<file path="config.mk">
export PLATFORM = ihp-sg13g2
export DESIGN_NAME = fe_instr_buffer
export DESIGN_NICKNAME = d
export VERILOG_FILES = /design/src/rtl/fe_instr_buffer.sv
export SDC_FILE = /design/constraint.sdc
export NUM_CORES = 1
export LEC_CHECK = 0
export ABC_AREA = 1
export BUFFER_PORTS_ARGS = -buffer_cell sg13g2_buf_2
export CELL_PAD_IN_SITES_DETAIL_PLACEMENT = 2
export CELL_PAD_IN_SITES_GLOBAL_PLACEMENT = 2
export CORE_MARGIN = 24
export CORE_UTILIZATION = 44
export CTS_CLUSTER_SIZE = 6
export DETAILED_ROUTE_END_ITERATION = 10
export PLACE_DENSITY_LB_ADDON = 0.05
export SLEW_MARGIN = 10
export SYNTH_ARGS = -nofsm -noshare
export SYNTH_HDL_FRONTEND = slang
export SYNTH_SLANG_ARGS = --single-unit
</file>
<file path="constraint.sdc">
create_clock -name s_clk_i -period 2.4 [get_ports s_clk_i]
set_input_delay 0.24 -clock s_clk_i [delete_from_list [all_inputs] [get_ports s_clk_i]]
set_output_delay 0.24 -clock s_clk_i [all_outputs]
set_load 0.005 [all_outputs]
</file>
<file path="src/rtl/fe_instr_buffer.sv">
// FE->ID transmitter: buffers instruction-memory responses in a small FIFO and
// drives the registered FEID payload, discarding responses orphaned by a flush.
module fe_instr_buffer #(
  parameter int DEPTH = 4,
  parameter int CW    = $clog2(DEPTH) + 1
) (
  input  logic        s_clk_i,
  input  logic        s_resetn_i,
  input  logic        s_flush_i,
  input  logic        s_stall_i,
  input  logic        s_req_issue_i,
  output logic        s_req_allow_o,
  input  logic        s_resp_valid_i,
  input  logic [31:0] s_resp_data_i,
  input  logic [1:0]  s_resp_err_i,
  input  logic [1:0]  s_resp_pred_i,
  input  logic        s_resp_hoff_i,
  output logic [4:0]  s_feid_info_o,
  output logic [31:0] s_feid_instr_o,
  output logic [1:0]  s_feid_pred_o,
  output logic        s_ovf_o
);
  localparam int AW = $clog2(DEPTH);

  typedef struct packed {
    logic [31:0] data;
    logic [1:0]  err;
    logic [1:0]  pred;
    logic        hoff;
    logic        first;
  } entry_t;

  entry_t          mem [DEPTH];
  logic [AW-1:0]   rd_ptr, wr_ptr;
  logic [CW-1:0]   occ, outst, discard;
  logic            first_q;

  entry_t          resp_e, head_e;
  logic            accept, fifo_empty, fifo_full, pop, push_req, push, ovf_set;
  logic            disc_dec, outst_dec;
  logic [CW-1:0]   flush_disc;
  logic [CW+1:0]   allow_sum;

  always_comb begin
    resp_e     = '{data: s_resp_data_i, err: s_resp_err_i, pred: s_resp_pred_i,
                   hoff: s_resp_hoff_i, first: first_q};
    head_e     = mem[rd_ptr];
    accept     = s_resp_valid_i & (discard == '0) & ~s_flush_i;
    fifo_empty = (occ == '0);
    fifo_full  = (occ == CW'(DEPTH));
    pop        = ~s_flush_i & ~s_stall_i & ~fifo_empty;
    // Bypass only when nothing is queued ahead and ID can take it now.
    push_req   = accept & (s_stall_i | ~fifo_empty);
    push       = push_req & (~fifo_full | pop);
    ovf_set    = (push_req & fifo_full & ~pop) |
                 (s_resp_valid_i & (outst == '0) & (discard == '0));
    // Responses owed to the old stream drain discard before touching outstanding.
    disc_dec   = s_resp_valid_i & (discard != '0);
    outst_dec  = s_resp_valid_i & (discard == '0) & (outst != '0);
    flush_disc = outst + discard;
    if (s_resp_valid_i && flush_disc != '0) flush_disc = flush_disc - CW'(1);
    allow_sum     = (CW+2)'(occ) + (CW+2)'(outst) + (CW+2)'(discard);
    s_req_allow_o = (allow_sum < (CW+2)'(DEPTH));
  end

  always_ff @(posedge s_clk_i) begin
    if (push && !s_flush_i) mem[wr_ptr] <= resp_e;
  end

  always_ff @(posedge s_clk_i) begin
    if (!s_resetn_i) begin
      rd_ptr         <= '0;
      wr_ptr         <= '0;
      occ            <= '0;
      outst          <= '0;
      discard        <= '0;
      first_q        <= 1'b1;
      s_feid_info_o  <= '0;
      s_feid_instr_o <= '0;
      s_feid_pred_o  <= '0;
      s_ovf_o        <= 1'b0;
    end else begin
      s_ovf_o <= s_ovf_o | ovf_set;
      if (s_flush_i) begin
        rd_ptr        <= '0;
        wr_ptr        <= '0;
        occ           <= '0;
        discard       <= flush_disc;
        outst         <= CW'(s_req_issue_i);
        first_q       <= 1'b1;
        s_feid_info_o <= '0;
      end else begin
        if (push) wr_ptr <= wr_ptr + AW'(1);
        if (pop)  rd_ptr <= rd_ptr + AW'(1);
        occ     <= occ + CW'(push) - CW'(pop);
        discard <= discard - CW'(disc_dec);
        outst   <= outst + CW'(s_req_issue_i) - CW'(outst_dec);
        if (accept) first_q <= 1'b0;
        if (!s_stall_i) begin
          if (pop) begin
            s_feid_info_o  <= {head_e.first, head_e.hoff, head_e.err, 1'b1};
            s_feid_instr_o <= head_e.data;
            s_feid_pred_o  <= head_e.pred;
          end else if (accept) begin
            s_feid_info_o  <= {resp_e.first, resp_e.hoff, resp_e.err, 1'b1};
            s_feid_instr_o <= resp_e.data;
            s_feid_pred_o  <= resp_e.pred;
          end else begin
            s_feid_info_o  <= '0;
          end
        end
      end
    end
  end
endmodule

</file>
# --- Yosys cells after proc, flatten, opt, wreduce, memory -nomap -nowiden ---
# Memory sizes are Yosys's and may differ from the RTL's. A register that Yosys moved wholly into a read port is not among the register bits.
# Index checks and enable logic that the tools add are counted.
totals:
  reg_bits: 54
  ram_bits: 152
  input_bits: 43
  wordCells: 72
  memories: 1
mem_list:
  columns: ["memory", "words", "width", "read_ports", "rd_clocked_by_memory_dff", "write_ports", "line", "rtl"]
  rows:
  - ["mem", 4, 38, 1, 1, 1, "33", "entry_t mem [DEPTH];"]
op_classes:
  addsub: 11
  n_lt_le_gt_ge: 1
  n_eq_ne: 1
  n_mux: 13
  n_bitwise: 22
  n_reduce_logical: 12
op_table:
  columns: ["cell", "n"]
  rows:
  - ["$mux 32", 2]
  - ["$and 1x1->1", 12]
  - ["$mux 5", 2]
  - ["$logic_not 3->1", 3]
  - ["$reduce_bool 3->1", 3]
  - ["$sub 3x1->3", 3]
  - ["$mux 2", 4]
  - ["$add 3x1->3", 2]
  - ["$mux 3", 2]
  - ["$not 1->1", 6]
  - ["$add 4x3->5", 1]
  - ["$lt 5x3->1 const B", 1]
  - ["$add 2x1->2 const B", 2]
  - ["$add 3x3->4", 1]
  - ["$or 1x1->1", 4]
  - ["$add 3x3->3", 1]
  - ["$eq 3x3->1 const B", 1]
  - ["$mux 1", 3]
  - ["$reduce_and 3->1", 1]
  - ["$sub 3x1->3 const B", 1]
  - ["$logic_and 1x1->1", 2]
  - ["$reduce_bool 2->1", 1]
  - ["$reduce_or 2->1", 1]
  - ["$logic_not 1->1", 1]

# --- Logic depth before layout (Yosys ltp) ---
# Gate-level depths: netlist (run 1).
depth:
  ltp_word: 8
  ltp_mapped: 15

# --- Worst setup path after synthesis (run 1) ---
# OpenSTA, ideal clock, no wires.
synth_path:
  path_kind: "input -> register"
  startpoint: "input s_flush_i"
  endpoint: "memory mem[1][11] in the netlist's numbering"
  t_arrival_ps: 1167
  required_ps: 2277
  setup_slack_ps: 1110
  cell_stages: 15
  path_buffers: 5
  cell_sequence: "buf_16 -> inv_8 -> nand2_2 -> buf_4 -> a21oi_2 -> buf_8 -> nor2_2 -> a21oi_2 -> nand2_2 -> inv_4 -> nand2_2 -> buf_16 -> buf_16 -> nand2_1 -> o21ai_1"
synth_between:
  elab_chain_len: 8
  elab_cells_between_ends: 11
  classes_between: "mux: 2; bitwise: 7; reduce/logical: 2"
synth_rtl:
  columns: ["element", "line", "rtl"]
  rows:
  - ["from (decl)", "9", "input logic s_flush_i,"]
  - ["$not 1->1 (no source line)", null, null]
  - ["$and 1x1->1 (2 in series)", "51", "pop = ~s_flush_i & ~s_stall_i & ~fifo_empty;"]
  - ["$or 1x1->1", "54", "push = push_req & (~fifo_full | pop);"]
  - ["$and 1x1->1", "54", null]
  - ["$logic_and 1x1->1 (*)", "67", "if (push && !s_flush_i) mem[wr_ptr] <= resp_e;"]
  - ["$mux 1 (*)", "67", null]
  - ["$mux 1 (implied by the code) (*)", "67", null]
  - ["to (decl)", "33", null]
# Every way passes the cells marked *; elsewhere a longest branch is shown, timed or not.

# --- Worst setup path after layout (run 1) ---
layout_path:
  startpoint: "register occ[0]"
  endpoint: "memory mem[3][36] in the netlist's numbering"
layout_between:
  elab_chain_len: 8
  elab_cells_between_ends: 12
  classes_between: "eq/ne: 1; mux: 2; bitwise: 7; reduce/logical: 2"
layout_rtl:
  columns: ["element", "line", "rtl"]
  rows:
  - ["from (decl)", "35", "logic [CW-1:0] occ, outst, discard;"]
  - ["from (signal assigned)", "95", "occ <= occ + CW'(push) - CW'(pop);"]
  - ["$logic_not 3->1", "49", "fifo_empty = (occ == '0);"]
  - ["$not 1->1", "51, 53", null]
  - ["$or 1x1->1 or $and 1x1->1 (tied branches)", "53, 51", null]
  - ["$and 1x1->1 or $or 1x1->1 (tied branches)", "53, 54", null]
  - ["$and 1x1->1 (*)", "54", null]
  - ["$logic_and 1x1->1 (*)", "67", null]
  - ["$mux 1 (*)", "67", null]
  - ["$mux 1 (implied by the code) (*)", "67", null]
# Marks and branches as above.

==> results.sh, run 1 <==
export IMPL_ir_worst_vdd_uv=7070
export IMPL_worstSetupStartpointType="flop"
export IMPL_required_ns=2.57
export IMPL_worst_slew_pin_slew_ns=0.575
export IMPL_path_max_fanout=8
export IMPL_maxCapViolCount=0
export IMPL_clock_fmax_ghz=0.527
export IMPL_dr_pass1_iters=4
export IMPL_grt_max_degree=9
export IMPL_critPathCaptureType="flop"
export IMPL_wl_per_cell_um=28.9
export IMPL_drc=0
export IMPL_postSynthAreaPerCell_um2=17.2
export IMPL_grtUsageTotal_pct=8.68
export IMPL_rsz0062_at_grt="false"
export IMPL_fin_ws_ns=0.502
export IMPL_clock_sinks=208
export IMPL_area_growth_pct=18.7
export IMPL_h_tree_depth=3
export IMPL_cts_root_buf="buf_8"
export IMPL_postCtsResizedCells=0
export IMPL_min_path_type="primary input to flop"
export IMPL_antenna_found_initial=0
export IMPL_holdBufCountCts=0
export IMPL_fin_crit_ns=1.90
export IMPL_fillers=2653
export IMPL_grt_pass1_wl_um=66800
export IMPL_postRouteAntennaNets=0
export IMPL_setup_tns_final_ns=0
export IMPL_skew_ns=0.00822
export IMPL_syn_area_um2=18900
export IMPL_clk_pin_slew_ns=0.02
export IMPL_synth_top_area_share_pct=53.9
export IMPL_start_util_pct=44.8
export IMPL_die_width_um=255
export IMPL_ys_warn_count=1
export IMPL_min_delay_start="s_resetn_i"
export IMPL_drv_fanout=0
export IMPL_cts_max_path_buffers=3
export IMPL_ios=84
export IMPL_setup_viol=0
export IMPL_viasPerCell=5.73
export IMPL_crit_type="flop to flop"
export IMPL_yosys_area_top_type="dfrbpq_1"
export IMPL_coreArea_um2=42200
export IMPL_max_slew_margin_pct=77.1
export IMPL_mostFrequentLayoutCells="dfrbpq_1, tiehi, nand2_1"
export IMPL_p_leak_nw=1330
export IMPL_cts_inserted_buffers=44
export IMPL_rows=54
export IMPL_crit_arrival_ns=2.07
export IMPL_tapCellCount=0
export IMPL_rr_startpoint="occ[0]"
export IMPL_die_area_um2=65200
export IMPL_hpwl_um=32100
export IMPL_clock_latency_ns=0.30
export IMPL_drive_above_1_share_pct=14.2
export IMPL_drtIter0Drc=450
export IMPL_numPortBuffers=83
export IMPL_cts_setup_buffers=0
export IMPL_synth_area_leaders="dfrbpq_1, o21ai_1, nand2_1"
export IMPL_grt_overflow_total=0
export IMPL_pwr_density_cell_nw_per_um2=431
export IMPL_post_route_period_util_pct=79.1
export IMPL_drt_wl_total_um=42600
export IMPL_gp_congestion=0.498
export IMPL_multi_input_area_um2=6720
export IMPL_synth_distinct_cells=33
export IMPL_die_h_um=255
export IMPL_hold_viol=0
export IMPL_grt_pass1_vias=9460
export IMPL_num_vias=8439
export IMPL_netlist_instances=1102
export IMPL_antenna_cells=0
export IMPL_seq_area_um2=10200
export IMPL_critPathLaunch="occ[0]"
export IMPL_synth_seq_cells=208
export IMPL_final_nets=1513
export IMPL_cts_tree="done"
export IMPL_synth_seq_area_share_pct=53.9
export IMPL_place_ws_ns=0.359
export IMPL_status="completed"
export IMPL_maxSlewViolCount=0
where the power goes:
part	total, mW	switching [mW]	internal (mW)
registers	5.19	0.120	5.07
logic	0.593	0.358	0.235
clock network	3.89	1.20	2.68
final timing paths:
| kind | end | slack (ns) | cells after the start |
|---|---|---|---|
| setup reg to reg | mem[3][36] | 0.50 | 8 |
| hold reg to reg | mem[0][28] | 0.29 | 2 |
| setup / recovery | mem[3][36] | 0.50 | 8 |
| hold / removal | discard[0] | 0.12 | 3 |
worst max-delay path, cell delays in order, from the launching register on:
cell,delay (ns)
dfrbpq_1,0.23
inv_1,0.11
nand2_1,0.18
inv_1,0.08
a21oi_2,0.12
nand4_1,0.50
buf_2,0.27
buf_1,0.17
o21ai_1,0.11
layout make-up:
| class | count | share of cell area (%) |
|---|---|---|
| Inverter | 63 | 1.68 |
| Clock buffer | 49 | 9.03 |
| Tie cell | 208 | 6.73 |
| Sequential cell | 208 | 45.4 |
| Multi-Input combinational cell | 744 | 29.9 |
| Timing Repair Buffer | 201 | 7.21 |
| Clock inverter | 1 | 0.0323 |
Yosys cell counts (all sizes together):
master	number
nand2	237
dfrbpq	208
o21ai	164
nor2	102
a21oi	92
buf	86
nor4	68
inv	63
a22oi	34
mux2	9
nand3	9
nor3	5
a221oi	4
nor2b	4
xnor2	4
nand4	3
xor2	3
and2	2
nand2b	2
and3	1
or3	1
tiehi	1
per-layer routing:
layer	GRT usage, %	part of all wire [%]	wire (um)
Metal4	0.0866	1.3	543
Metal3	13.1	42	18000
Metal5	0	0	0
Metal2	22.5	57	24100
per-stage QoR:
stage	cell area, um^2	utilization (%)	std cells	hold WS, ns	power (mW)
after floorplan	20400	-	1309	0.266	5.62
after global placement	20400	48.3	1424	0.277	5.78
after detailed placement	20400	48.3	1424	0.283	5.81
after CTS	22400	53.2	1474	0.0941	9.70
after global routing	22400	53.2	1474	0.0892	9.95
final	22400	53.2	1474	0.118	9.67
logic make-up after synthesis:
family	after synthesis	synth area share, %
xor gates and xnor gates	7	0.537
muxes	9	0.863
AOI/OAI and AO/OA	294	14.6
and+or+nand+nor	434	19.5
DFF	208	53.9
buffers and inverters	149	10.6
other	1	0.0384
state kept, by name, summed over array words and instances (netlist names), named ones only:
name and count:
mem 152, s_feid_pred_o 2, s_feid_info_o 5, wr_ptr 2
rd_ptr 2, occ 3, s_feid_instr_o 32, discard 3
first_q 1, s_ovf_o 1, outst 3
Note: power is estimated with default switching activity, not from simulation.
==> run 2: changes to the inputs <==
CORE_UTILIZATION = 37   (was 44)
clock period = 1.69 ns   (was 2.4 ns; I/O delays follow)
==> results.sh, run 2 (synthesis gave the netlist of run 1 again) <==
export IMPL_antenna_found_initial=0
export IMPL_die_h_um=274
export IMPL_hpwl_um=32500
export IMPL_whs_ns=0.0518
export IMPL_status="completed"
export IMPL_p_leak_nw=1810
export IMPL_numPortBuffers=83
export IMPL_hold_viol=0
export IMPL_ir_worst_vdd_uv=14800
export IMPL_fin_crit_ns=1.51
export IMPL_setup_viol=0
export IMPL_grt_max_degree=9
export IMPL_postRouteAntennaNets=0
export IMPL_grt_pass1_wl_um=66600
export IMPL_rr_startpoint="discard[0]"
export IMPL_cts_max_path_buffers=3
export IMPL_clock_sinks=208
export IMPL_maxCapViolCount=0
export IMPL_fillers=3310
export IMPL_clock_fmax_ghz=0.662
export IMPL_final_nets=1535
export IMPL_worst_slew_pin_slew_ns=0.280
export IMPL_gp_congestion=0.501
export IMPL_ios=84
export IMPL_slowest_delay_ns=0.23
export IMPL_r2r_slack_ns=0.18
export IMPL_final_core_util_pct=45.4
export IMPL_rsz0062_at_grt="false"
export IMPL_drtIter0Drc=285
export IMPL_mostFrequentLayoutCells="dfrbpq_1, tiehi, nand2_1"
export IMPL_post_route_period_util_pct=89.4
export IMPL_min_delay_start="s_resetn_i"
export IMPL_crit_type="flop to flop"
export IMPL_h_tree_depth=3
export IMPL_required_ns=1.86
export IMPL_reg_top3="mem x152, s_feid_instr_o x32, s_feid_info_o x5"
export IMPL_coreArea_um2=50400
export IMPL_grtUsageTotal_pct=7.40
export IMPL_worstSetupStartpointType="flop"
export IMPL_num_vias=8374
export IMPL_min_delay_path_depth=3
export IMPL_min_path_type="primary input to flop"
export IMPL_crit_arrival_ns=1.68
export IMPL_viasPerCell=5.60
export IMPL_route_metal3_wl_um=18600
export IMPL_cts_inserted_buffers=44
export IMPL_rows=59
export IMPL_path_cells="nor2_2 -> nand3_1 -> nor2_2 -> nand2_2 -> inv_4 -> nand2_2 -> buf_8 -> buf_2 -> buf_2 -> o21ai_1"
export IMPL_critPathTopFamily="simple AND/OR/NAND/NOR gates"
export IMPL_pwr_density_cell_nw_per_um2=600
export IMPL_maxSlewViolCount=0
export IMPL_largest_reg_flops=152
export IMPL_skew_ns=0.00762
export IMPL_die_width_um=274
export IMPL_rr_worst_depth=10
export IMPL_critPathCaptureType="flop"
export IMPL_path_max_fanout=8
export IMPL_top_register="mem"
export IMPL_cp_num_buf_inv=4
export IMPL_slowest_stage="dfrbpq_1"
export IMPL_wl_per_cell_um=28.3
export IMPL_die_area_um2=75100
export IMPL_crit_cells=10
export IMPL_drt_wl_total_um=42300
export IMPL_clock_latency_ns=0.30
export IMPL_start_util_pct=37.5
export IMPL_top_layer_used="Metal4"
export IMPL_min_to="discard[0]"
export IMPL_total_power_mw=13.7
export IMPL_clk_pin_slew_ns=0.02
export IMPL_grt_pass1_vias=9573
export IMPL_dr_pass1_iters=4
export IMPL_antenna_cells=0
export IMPL_wl_metal4_um=123
export IMPL_tapCellCount=0
export IMPL_drv_fanout=0
export IMPL_drive_above_1_share_pct=16.6
export IMPL_drc=0
export IMPL_r2r_end="mem[1][23]"
export IMPL_drt_metal2_wl_um=23500
export IMPL_max_slew_margin_pct=88.8
export IMPL_setup_tns_final_ns=0
export IMPL_cts_root_buf="buf_8"
export IMPL_cts_tree="done"
export IMPL_area_growth_pct=21.1
export IMPL_grt_overflow_total=0
run 2: cell types whose count changed in the layout (fill, tap and decap cells not counted), sizes merged:
cell / before / now
buf: 250 / 272
run 2: report_power, final:
| group | internal, mW | switching [mW] |
|---|---|---|
| logic | 0.350 | 0.496 |
| registers | 7.21 | 0.164 |
| clock network | 3.81 | 1.71 |
| total | 11.4 | 2.37 |
run 2: layout make-up:
class | count | area [um^2] | area share [%]
timing repair buffer | 223 | 2070 | 9.02
tie | 208 | 1510 | 6.59
clock buffer | 49 | 2030 | 8.85
inverter | 63 | 377 | 1.65
clock inverter | 1 | 7.26 | 0.0317
multi-input combinational | 744 | 6730 | 29.4
sequential | 208 | 10200 | 44.5
run 2: worst max path at each step:
stage                     from            endpoint
finish              discard[0]          mem[1][23]
global route        discard[0]          mem[1][19]
CTS                 discard[0]          mem[1][13]
detailed placement  discard[0]          mem[1][13]
global placement    discard[0]  s_feid_instr_o[16]
floorplan            s_flush_i          mem[1][11]
run 2: tightest hold or removal path, stage by stage:
cell     delay, ns
buf_2         0.08
o21ai_1       0.04
a21oi_1       0.03
run 2: what timing repair did:
item	4_1_cts	5_1_grt
gates resized for setup	0	6
endpoints found under the hold margin	0	0
gates cloned	0	0
pin swaps	1	0
setup buffers	1	0
hold buffers	0	0
setup endpoints to repair	16	19
run 2: through the flow:
stage	worst slack, ns	area [um^2]	std cells
final	0.179	22900	1496
after global routing	0.00784	22900	1496
after CTS	0.0462	22900	1496
after detailed placement	-0.0457	20800	1445
after global placement	0.0443	20800	1444
after floorplan	0.471	20400	1309
run 2: routing by layer:
metal | track usage (%) | up-vias
Metal2 | 18.4 | 3846
Metal1 | - | 4491
Metal4 | 0 | 0
Metal5 | 0 | -
Metal3 | 11.8 | 37
==> run 3: changes to the inputs <==
--- a/config.mk
+++ b/config.mk
@@ -8,3 +8,2 @@
 export ABC_AREA = 1
-export BUFFER_PORTS_ARGS = -buffer_cell sg13g2_buf_2
 export CELL_PAD_IN_SITES_DETAIL_PLACEMENT = 2
@@ -12,5 +11,6 @@
 export CORE_MARGIN = 24
-export CORE_UTILIZATION = 37
+export CORE_UTILIZATION = 39
 export CTS_CLUSTER_SIZE = 6
 export DETAILED_ROUTE_END_ITERATION = 10
+export DONT_BUFFER_PORTS = 1
 export PLACE_DENSITY_LB_ADDON = 0.05
--- a/constraint.sdc
+++ b/constraint.sdc
@@ -3,2 +3,2 @@
 set_output_delay 0.169 -clock s_clk_i [all_outputs]
-set_load 0.005 [all_outputs]
+set_load 0.01 [all_outputs]
==> results.sh, run 3 (synthesis gave the netlist of run 1 again) <==
export IMPL_status="completed"
export IMPL_wl_per_cell_um=29.7
export IMPL_drive_above_1_share_pct=10.5
export IMPL_final_nets=1446
export IMPL_reg_top3="mem x152, s_feid_instr_o x32, s_feid_info_o x5"
export IMPL_worst_slew_pin_slew_ns=0.296
export IMPL_antenna_found_initial=0
export IMPL_pwr_density_cell_nw_per_um2=621
export IMPL_tapCellCount=0
export IMPL_cts_max_path_buffers=3
export IMPL_setup_viol=0
export IMPL_postRouteAntennaNets=0
export IMPL_cts_inserted_buffers=44
export IMPL_netSwitchingFraction_pct=17.1
export IMPL_viasPerCell=5.76
export IMPL_maxCapViolCount=0
export IMPL_hold_viol=0
export IMPL_ir_worst_vdd_uv=25600
export IMPL_crit_arrival_ns=1.70
export IMPL_grt_pass1_wl_um=64400
export IMPL_crit_type="flop to flop"
export IMPL_maxSlewViolCount=0
export IMPL_antenna_cells=0
export IMPL_combPwrFrac_pct=5.5
export IMPL_path_max_fanout=8
export IMPL_slowest_delay_ns=0.22
export IMPL_critPathCaptureType="flop"
export IMPL_total_power_mw=13.6
export IMPL_p_int_mw=11.3
export IMPL_clock_fmax_ghz=0.651
export IMPL_area_growth_pct=16.2
export IMPL_path_cells="nor2_2 -> nand3_1 -> nor2_2 -> nand2_2 -> inv_4 -> nand2_2 -> buf_4 -> buf_1 -> o21ai_1"
export IMPL_required_ns=1.86
export IMPL_setup_tns_final_ns=0
export IMPL_fin_crit_ns=1.54
export IMPL_die_width_um=268
export IMPL_largest_reg_flops=152
export IMPL_rows=57
export IMPL_mostFrequentLayoutCells="dfrbpq_1, tiehi, nand2_1"
export IMPL_die_area_um2=71900
export IMPL_grtUsageTotal_pct=7.59
export IMPL_hpwl_um=32100
export IMPL_min_path_type="primary input to flop"
export IMPL_num_vias=8109
export IMPL_critPathTopFamily="simple AND/OR/NAND/NOR gates"
export IMPL_skew_ns=0.00618
export IMPL_dr_pass1_iters=4
export IMPL_clock_latency_ns=0.30
export IMPL_cts_root_buf="buf_8"
export IMPL_post_route_period_util_pct=90.9
export IMPL_start_util_pct=39.9
export IMPL_slowest_stage="dfrbpq_1"
export IMPL_cp_num_buf_inv=3
export IMPL_switchingPower_mw=2.33
export IMPL_clk_pin_slew_ns=0.02
export IMPL_p_seq_share_pct=54.2
export IMPL_p_leak_nw=1660
export IMPL_drv_fanout=0
export IMPL_grt_overflow_total=0
export IMPL_ios=84
export IMPL_clock_sinks=208
export IMPL_cts_tree="done"
export IMPL_rsz0062_at_grt="false"
export IMPL_drtIter0Drc=263
export IMPL_coreArea_um2=47400
export IMPL_die_h_um=268
export IMPL_worstSetupStartpointType="flop"
export IMPL_max_slew_margin_pct=88.2
export IMPL_grt_max_degree=10
export IMPL_drc=0
export IMPL_gp_congestion=0.488
export IMPL_h_tree_depth=3
export IMPL_top_register="mem"
export IMPL_drt_wl_total_um=41700
export IMPL_grt_pass1_vias=8970
export IMPL_numPortBuffers=0
export IMPL_clkPwrFrac_pct=40.3
## run 3: changes by cell type in the layout (fill, tap and decap cells not counted)
cell / before / now
nor4_2: 1 / 0
dlygate4sd3_1: 0 / 7
nor4_1: 67 / 68
buf_1: 96 / 100
buf_8: 21 / 11
buf_2: 107 / 17
## run 3: worst paths after layout
check	endpoint	startpoint	slack, ns	depth (start not counted)
worst max-delay path	mem[0][10]	discard[0]	0.15	9
worst min-delay path	discard[1]	s_flush_i	0.01	2
worst max register to register	mem[0][10]	discard[0]	0.15	9
worst min register to register	mem[0][12]	mem[0][12]	0.29	2
## run 3: cell type report
type	count	area (um^2)
Timing Repair Buffer	134	1160
Multi-Input combinational cell	744	6720
Clock inverter	1	7.26
Inverter	63	377
Fill cell	3083	25400
Tie cell	208	1510
Sequential cell	208	10200
Clock buffer	49	2030
## run 3: routing by layer
metal | part of all wire (%) | vias up | wire [um] | GRT usage, %
Metal5 | 0.0096 | - | 4 | 0
Metal4 | 0.45 | 4 | 186 | 0
Metal3 | 43 | 52 | 17900 | 11.8
Metal2 | 57 | 3736 | 23700 | 19.3
Metal1 | - | 4317 | - | -
## run 3: what timing repair did
action | in CTS | in global routing
endpoints found under the setup margin | 0 | 17
endpoints found under the hold margin | 21 | 0
resized for setup | 0 | 2
setup buffers | 0 | 1
hold buffers | 7 | 0
## run 3: per-stage QoR
step	area [um^2]	hold slack [ns]	utilization (%)	instances	setup WS, ns
2_1_floorplan	20400	0.256	-	1309	0.471
5_1_grt	22000	0.0109	46.4	1407	0.0120
4_1_cts	22000	0.00631	46.4	1406	0.0911
3_3_place_gp	19800	0.273	41.8	1349	0.210
3_5_place_dp	19800	0.275	41.8	1349	0.102
6_report	22000	0.0121	46.4	1407	0.153
## run 3: power groups by stage
stage / combinational [mW] / sequential, mW / clock (mW)
2_1_floorplan: 0.606 / 7.39 / 0
6_report: 0.752 / 7.39 / 5.51
5_1_grt: 0.859 / 7.43 / 5.79
3_5_place_dp: 0.725 / 7.45 / 0
4_1_cts: 0.749 / 7.40 / 5.58
3_3_place_gp: 0.701 / 7.44 / 0
